`config.mk`:
```
export PLATFORM = asap7
export DESIGN_NAME = phy_rx
export DESIGN_NICKNAME = d
export VERILOG_FILES = /design/src/rtl/phy_rx_pkg.sv /design/src/rtl/phy_rx_sync_fsm.sv /design/src/rtl/phy_rx.sv
export SDC_FILE = /design/constraint.sdc
export NUM_CORES = 1
export LEC_CHECK = 0
export BUFFER_PORTS_ARGS = -buffer_cell BUFx2_ASAP7_75t_R
export CAP_MARGIN = 10
export CORE_MARGIN = 0.5
export CORE_UTILIZATION = 35
export CORNER = BC
export DETAILED_ROUTE_END_ITERATION = 8
export HOLD_SLACK_MARGIN = 2.0
export PLACE_DENSITY = 0.65
export SLEW_MARGIN = 25
export SYNTH_ARGS = -nofsm -noshare
export SYNTH_HDL_FRONTEND = slang
export SYNTH_HIERARCHICAL = 1
export SYNTH_MINIMUM_KEEP_SIZE = 0
export SYNTH_SLANG_ARGS = --single-unit
```
`constraint.sdc`:
```
# times in ps, capacitances in fF
create_clock -name clk16f -period 435 [get_ports clk16f]
set_clock_uncertainty 5 [all_clocks]
set_input_delay 108.75 -clock clk16f [delete_from_list [all_inputs] [get_ports clk16f]]
set_output_delay 108.75 -clock clk16f [all_outputs]
set_load 10 [all_outputs]
```
`src/rtl/phy_rx_pkg.sv`:
```
// Shared definitions for the 2-bit serial receiver: sync FSM encoding and defaults.
package phy_rx_pkg;

    typedef enum logic [1:0] {
        HUNT    = 2'd0,
        LOCKING = 2'd1,
        ACTIVE  = 2'd2
    } rx_state_t;

    localparam logic [7:0] COMMA_DEFAULT      = 8'hBC;
    localparam int         LOCK_COUNT_DEFAULT = 4;

    // Word presented on paralelo for a given candidate: idle commas carry valid = 0.
    function automatic logic [8:0] rx_word(input logic [7:0] win, input logic [7:0] comma);
        rx_word = (win == comma) ? {1'b0, comma} : {1'b1, win};
    endfunction

endpackage

```
`src/rtl/phy_rx_sync_fsm.sv`:
```
// Word-alignment state machine: hunts for COMMA at any bit offset, confirms it on
// LOCK_COUNT consecutive word boundaries, then stays locked until reset.
import phy_rx_pkg::*;

module rx_sync_fsm #(
    parameter logic [7:0] COMMA      = COMMA_DEFAULT,
    parameter int         LOCK_COUNT = LOCK_COUNT_DEFAULT
) (
    input  logic       clk,
    input  logic       rst,
    input  logic [7:0] i_win,
    output logic       o_lock,
    output logic       o_boundary
);

    localparam int CW = $clog2(LOCK_COUNT + 1);
    localparam logic [CW-1:0] LC    = CW'(LOCK_COUNT);
    localparam logic [CW-1:0] LC_M1 = CW'(LOCK_COUNT - 1);

    rx_state_t     r_state;
    logic [1:0]    r_phase;
    logic [CW-1:0] r_bc_cnt;
    logic          r_lock;

    logic w_match;
    logic w_bnd;

    assign w_match    = (i_win == COMMA);
    assign w_bnd      = (r_phase == 2'd3);
    assign o_lock     = r_lock;
    assign o_boundary = w_bnd;

    always_ff @(posedge clk or posedge rst) begin
        if (rst) begin
            r_state  <= HUNT;
            r_phase  <= 2'd0;
            r_bc_cnt <= '0;
            r_lock   <= 1'b0;
        end else begin
            r_phase <= r_phase + 2'd1;
            case (r_state)
                HUNT: begin
                    // Realign: the comma just completed, so the next edge starts a fresh word.
                    if (w_match) begin
                        r_phase  <= 2'd0;
                        r_bc_cnt <= CW'(1);
                        r_state  <= LOCKING;
                    end
                end
                LOCKING: begin
                    if (w_bnd) begin
                        if (!w_match) begin
                            r_bc_cnt <= '0;
                            r_state  <= HUNT;
                        end else if (r_bc_cnt >= LC_M1) begin
                            r_bc_cnt <= LC;
                            r_state  <= ACTIVE;
                            r_lock   <= 1'b1;
                        end else begin
                            r_bc_cnt <= r_bc_cnt + CW'(1);
                        end
                    end
                end
                ACTIVE: begin
                    r_lock <= 1'b1;
                end
                default: begin
                    r_state  <= HUNT;
                    r_bc_cnt <= '0;
                    r_lock   <= 1'b0;
                end
            endcase
        end
    end

endmodule

```
`src/rtl/phy_rx.sv`:
```
// Two-bits-per-cycle serial receiver: deserialises MSB first, aligns on COMMA and
// emits one 9-bit word (valid + data) every four cycles once locked.
import phy_rx_pkg::*;

module phy_rx #(
    parameter logic [7:0] COMMA      = COMMA_DEFAULT,
    parameter int         LOCK_COUNT = LOCK_COUNT_DEFAULT
) (
    input  logic       clk16f,
    input  logic       reset,
    input  logic [1:0] serial,
    output logic [8:0] paralelo,
    output logic       word_stb,
    output logic       active
);

    logic [5:0] r_sr;
    logic [8:0] r_paralelo;
    logic       r_word_stb;

    logic [7:0] w_win;
    logic       w_lock;
    logic       w_bnd;

    // Candidate includes the dibit being sampled this edge, so words land with no extra lag.
    assign w_win = {r_sr, serial};

    rx_sync_fsm #(
        .COMMA      (COMMA),
        .LOCK_COUNT (LOCK_COUNT)
    ) u_sync (
        .clk        (clk16f),
        .rst        (reset),
        .i_win      (w_win),
        .o_lock     (w_lock),
        .o_boundary (w_bnd)
    );

    always_ff @(posedge clk16f or posedge reset) begin
        if (reset) begin
            r_sr       <= '0;
            r_paralelo <= '0;
            r_word_stb <= 1'b0;
        end else begin
            r_sr       <= {r_sr[3:0], serial};
            r_word_stb <= 1'b0;
            if (w_lock && w_bnd) begin
                r_paralelo <= rx_word(w_win, COMMA);
                r_word_stb <= 1'b1;
            end
        end
    end

    assign paralelo = r_paralelo;
    assign word_stb = r_word_stb;
    assign active   = w_lock;

endmodule

```
# --- Word level (Yosys, flattened, before mapping) ---
# Index checks and enable logic that the tools add are counted.
classes:
  addsub: 2
  magnitude_cmp: 1
  eq_ne: 9
  muxes: 18
  bitwise: 2
  reduce_logical: 5
ops:
  columns: ["operator", "count"]
  rows:
  - ["$mux W2", 6]
  - ["$mux W3", 4]
  - ["$mux W9", 1]
  - ["$pmux W3 S3", 1]
  - ["$eq A8 B8 Y1 const B", 1]
  - ["$reduce_and A4 Y1", 2]
  - ["$ne A2 B1 Y1 const B", 3]
  - ["$pmux W2 S3", 1]
  - ["$eq A2 B2 Y1 const B", 2]
  - ["$mux W1", 4]
  - ["$add A3 B1 Y3 const B", 1]
  - ["$ge A3 B2 Y1 const B", 1]
  - ["$ne A3 B3 Y1 const B", 1]
  - ["$pmux W1 S3", 1]
  - ["$reduce_and A3 Y1", 1]
  - ["$add A2 B1 Y2 const B", 1]
  - ["$eq A2 B1 Y1 const B", 1]
  - ["$logic_not A2 Y1", 1]
  - ["$ne A2 B2 Y1 const B", 1]
  - ["$not A1 Y1", 2]
  - ["$logic_and A1 B1 Y1", 1]
totals:
  register_bits: 24
  inputBits: 4
  wordCells: 44

# --- Depth between registers and ports, before layout ---
depth:
  depth_word: 5
  depth_mapped: 5
  mapped_depth_nobuf: 5

# --- Cells and area by module ---
# Netlist, hierarchy kept.
by_module_without_submodules:
  columns: ["module", "instances", "cells_per_inst", "area_per_inst_um2", "seq_area_each_um2"]
  rows:
  - ["phy_rx", 1, 57, 9.054, 6.065]
  - ["rx_sync_fsm", 1, 55, 7.071, 3.033]

# --- Worst setup path after synthesis ---
# OpenSTA, ideal clock, no wires.
synth_timing:
  kind: "input to register"
  start: "input port serial[0]"
  end: "register u_sync.r_bc_cnt[1]"
  setup_time_ps: 5.9
  arrival_time_ps: 213.5
  required_ps: 424.1
  setup_slack_ps: 210.6
  cell_stages: 4
  n_path_buf: 0
  cell_sequence: "OR2x2 -> OR5x1 -> OR3x1 -> OA211x2"
synth_between:
  elab_chain_len: 4
  word_cells_on_any_way: 6
  cone_classes: "eq/ne (2); mux (3); reduce/logical (1)"
synth_rtl:
  columns: ["element", "line", "text"]
  rows:
  - ["start, declared", "phy_rx.sv:11", "input logic [1:0] serial,"]
  - ["$eq A8 B8 Y1 *", "phy_rx_sync_fsm.sv:28", "assign w_match = (i_win == COMMA);"]
  - ["$mux W3", "phy_rx_sync_fsm.sv:52", "if (!w_match) begin"]
  - ["$mux W3", "phy_rx_sync_fsm.sv:51", "if (w_bnd) begin"]
  - ["$pmux W3 S3", "phy_rx_sync_fsm.sv:41", "case (r_state)"]
  - ["end signal, assigned", "phy_rx_sync_fsm.sv:60", "r_bc_cnt <= r_bc_cnt + CW'(1);"]
  - ["end, declared", "phy_rx_sync_fsm.sv:22", "logic [CW-1:0] r_bc_cnt;"]
# Every way passes the cells marked *; elsewhere a longest branch is shown, timed or not. The select of a mux whose other input is x is not followed.
# A chain may end at the register's enable or synchronous reset.

# --- Final worst setup path ---
layout_timing:
  start: "register u_sync.r_lock (netlist: u_sync/o_lock)"
  end: "output port active"
layout_rtl:
  columns: ["element", "line", "text"]
  rows:
  - ["start, declared", "phy_rx_sync_fsm.sv:23", "logic r_lock;"]
  - ["start signal, assigned", "phy_rx_sync_fsm.sv:38", "r_lock <= 1'b0;"]
  - ["start signal, assigned", "phy_rx_sync_fsm.sv:58", "r_lock <= 1'b1;"]
  - ["start signal, assigned", "phy_rx_sync_fsm.sv:65", "r_lock <= 1'b1;"]
  - ["end, declared", "phy_rx.sv:14", "output logic active"]
# No word-level cell between the ends.

==> impl_metrics.py <==
metrics = {
    "clock_tree": {
        "cts_inserted_buffers": 3,
        "postCtsSetupBuffers": 0,
        "hold_buffers": 0,
        "worstSkewPairLatency_ps": 36,
        "cts_resized": 0,
        "cts_max_level": 1,
        "cts.sinks": 24,
        "path_clk_slew_ps": 29,
        "clockRootBuffer": "BUFx2",
        "cts_tree": "built",
        "clk_path_buf_depth": 2,
    },
    "layout": {
        "antennaDiodeCount": 0,
        "area_delta_synth_final_pct": 22.1,
        "drive_above_1_share_pct": 31.5,
        "layout.nets": 154,
    },
    "floorplan": {
        "die_x_um": 7.79,
        "fp.coreArea_sq_um": 43.4,
        "die-area_sq_um": 60.6,
        "rows": 24,
        "start_util_pct": 37.2,
        "die-height_um": 7.79,
        "ios": 15,
    },
    "setup_path": {
        "r2r_start": "r_sr[0]",
        "cp.arrival_ps": 133,
        "critPathCaptureType": "output port",
        "cp.buffers_inverters": 2,
        "worst-setup-path-type": "reg -> out",
        "slowest_stage": "DFFASRHQNx1",
        "cpPeakStageDelay_ps": 49,
        "cp_max_fo": 2,
        "critPathTopFamily": "flip-flops",
        "setup.worst_path.start": "u_sync/o_lock",
        "cp_cell_sequence": "INVx1 > BUFx2",
        "start_kind": "flop",
        "critPathRequiredTime_ps": 321,
    },
    "yosys": {
        "postSynthAreaPerCell_sq_um": 0.144,
        "synthTopCellsByCount": "INVx1, DFFASRHQNx1, OA21x2",
        "synth_area_sq_um": 16.1,
        "synthTopCellsByArea": "DFFASRHQNx1, OA21x2, INVx1",
        "ys_ff_latch": 24,
        "synth_seq_area_share_pct": 56.4,
        "ys_warn_count": 33,
        "netlist.area_leader.share_pct": 56.4,
        "yosys.cell_types.count": 24,
        "synth.most_common_cell": "INVx1",
        "synth_top_area_cell": "DFFASRHQNx1",
        "yosys_most_used_dff": "DFFASRHQNx1",
        "syn_inst": 112,
        "ys_async_sr_fraction_pct": 100,
    },
    "place": {
        "place_congestion": 0.519,
        "hpwl_um": 189,
        "port_buffers": 14,
    },
    "drt": {
        "wl_m4_um": 16,
        "wl_m3_um": 117,
        "m2_length_um": 94,
        "drt-pass1-iter-count": 3,
        "drt-vias-per-instance": 5.15,
        "via_count": 1015,
        "drtIter0Drc": 6,
        "wl_per_cell_um": 1.20,
        "routed_wl_um": 237,
        "drtAntennaViolNets": 0,
        "drc": 0,
    },
    "status": {
        "status": "finished clean",
    },
    "power": {
        "powerDensity_nw_per_um2": 6560,
        "p_leak_nw": 8.95,
        "peakVddDrop_uv": 1370,
    },
    "timing": {
        "fin_crit_ps": 246,
        "maxSlewViolCount": 0,
        "fin_hold_ws_ps": 32.4,
        "worstMarginPinSlew_ps": 96.2,
        "rsz0062_at_grt": "false",
        "min_period_over_period_pct": 56.6,
        "relSlewSlack_pct": 70.0,
        "fmax_mhz": 4060,
        "timing.setup.tns_ps": 0,
        "hold_violations": 0,
        "finalSetupViolations": 0,
    },
    "global_route": {
        "grt_pass1_vias": 963,
        "grt_remaining_overflow": 0,
        "grt.total_usage_pct": 5.33,
        "grt_pass1_wl_um": 402,
        "grt_max_degree": 17,
    },
    "hold_path": {
        "hp-class": "reg -> reg",
        "holdCritStartpoint": "r_sr[2]",
    },
    "run": {
        "drv_cap": 0,
    },
}
==> cell families after synthesis <==
kind of cell | Yosys count | share of synthesized area [%]
compound gates | 21 | 14.0
xor+xnor | 1 | 0.995
buf+inv | 31 | 9.04
flops | 24 | 56.4
other cells | 2 | 0.542
simple gates | 33 | 19.0
==> worst paths after layout <==
check	to	slack [ps]	depth (start not counted)
worst max-delay path	active	189	2
worst min-delay path	r_sr[4]	32	1
worst max register to register	u_sync/r_bc_cnt[2]	253	5
worst min register to register	r_sr[4]	32	1
max in group asynchronous	word_stb	319	2
min in group asynchronous	u_sync/r_bc_cnt[1]	74	2
==> power breakdown <==
group,total [mW],switching (mW),internal [mW]
clock,0.0445,0.0247,0.0198
combinational,0.0223,0.0124,0.00990
sequential,0.0624,0.00424,0.0581
total,0.129,0.0413,0.0878
==> layout by cell type (no fill, tap or decap), drive strengths merged, types with 2 or more instances in the layout <==
cell type,n
AO32,2
TIEHI,24
DFFASRHQN,24
OR5,2
AND2,7
OR2,4
NAND2,11
BUF,18
OR4,2
AO21,3
NOR2,4
INV,28
OA21,12
==> worst register-to-register path, delay by kind of cell (launching register included) <==
family	cells	stage delay, ps
and+or+nand+nor	3	77
AOI/OAI and AO/OA	1	23
buffers and inverters	1	18
DFF	1	47
==> metal layers <==
layer	GRT usage, %	vias up	share of wire, %
M4	1.27	11	6.8
M7	0	-	0
M6	0	0	0
M2	12.0	547	40
M1	-	395	-
M5	1.93	0	3.4
M3	10.8	62	49
==> state kept, by name, indices dropped and copies added (netlist names) <==
| signal | flops |
|---|---|
| u_sync/r_phase | 2 |
| u_sync/r_state | 2 |
| u_sync/o_lock | 1 |
| u_sync/r_bc_cnt | 3 |
| word_stb | 1 |
| paralelo | 9 |
| r_sr | 6 |
==> layout make-up <==
type                            instances  area (sq um)
Tie cell                               24          1.05
Inverter                               28          1.24
Tap cell                               48          1.40
Sequential cell                        24          9.10
Multi-Input combinational cell         55          5.48
Fill cell                             232          23.7
Timing Repair Buffer                   14          1.02
Clock buffer                            4         0.394
==> per-stage QoR <==
stage          util (%)  worst slack [ps]  std cells  power [mW]  cell area [sq um]
6_report           45.4               189        197       0.129               19.7
5_1_grt            45.4               183        197       0.134               19.7
4_1_cts            45.4               189        197       0.130               19.7
3_5_place_dp       44.5               188        193      0.0864               19.3
3_3_place_gp       44.5               189        193      0.0861               19.3
2_1_floorplan         -               211        134      0.0835               17.1
Power figures use the tool's default switching activity.
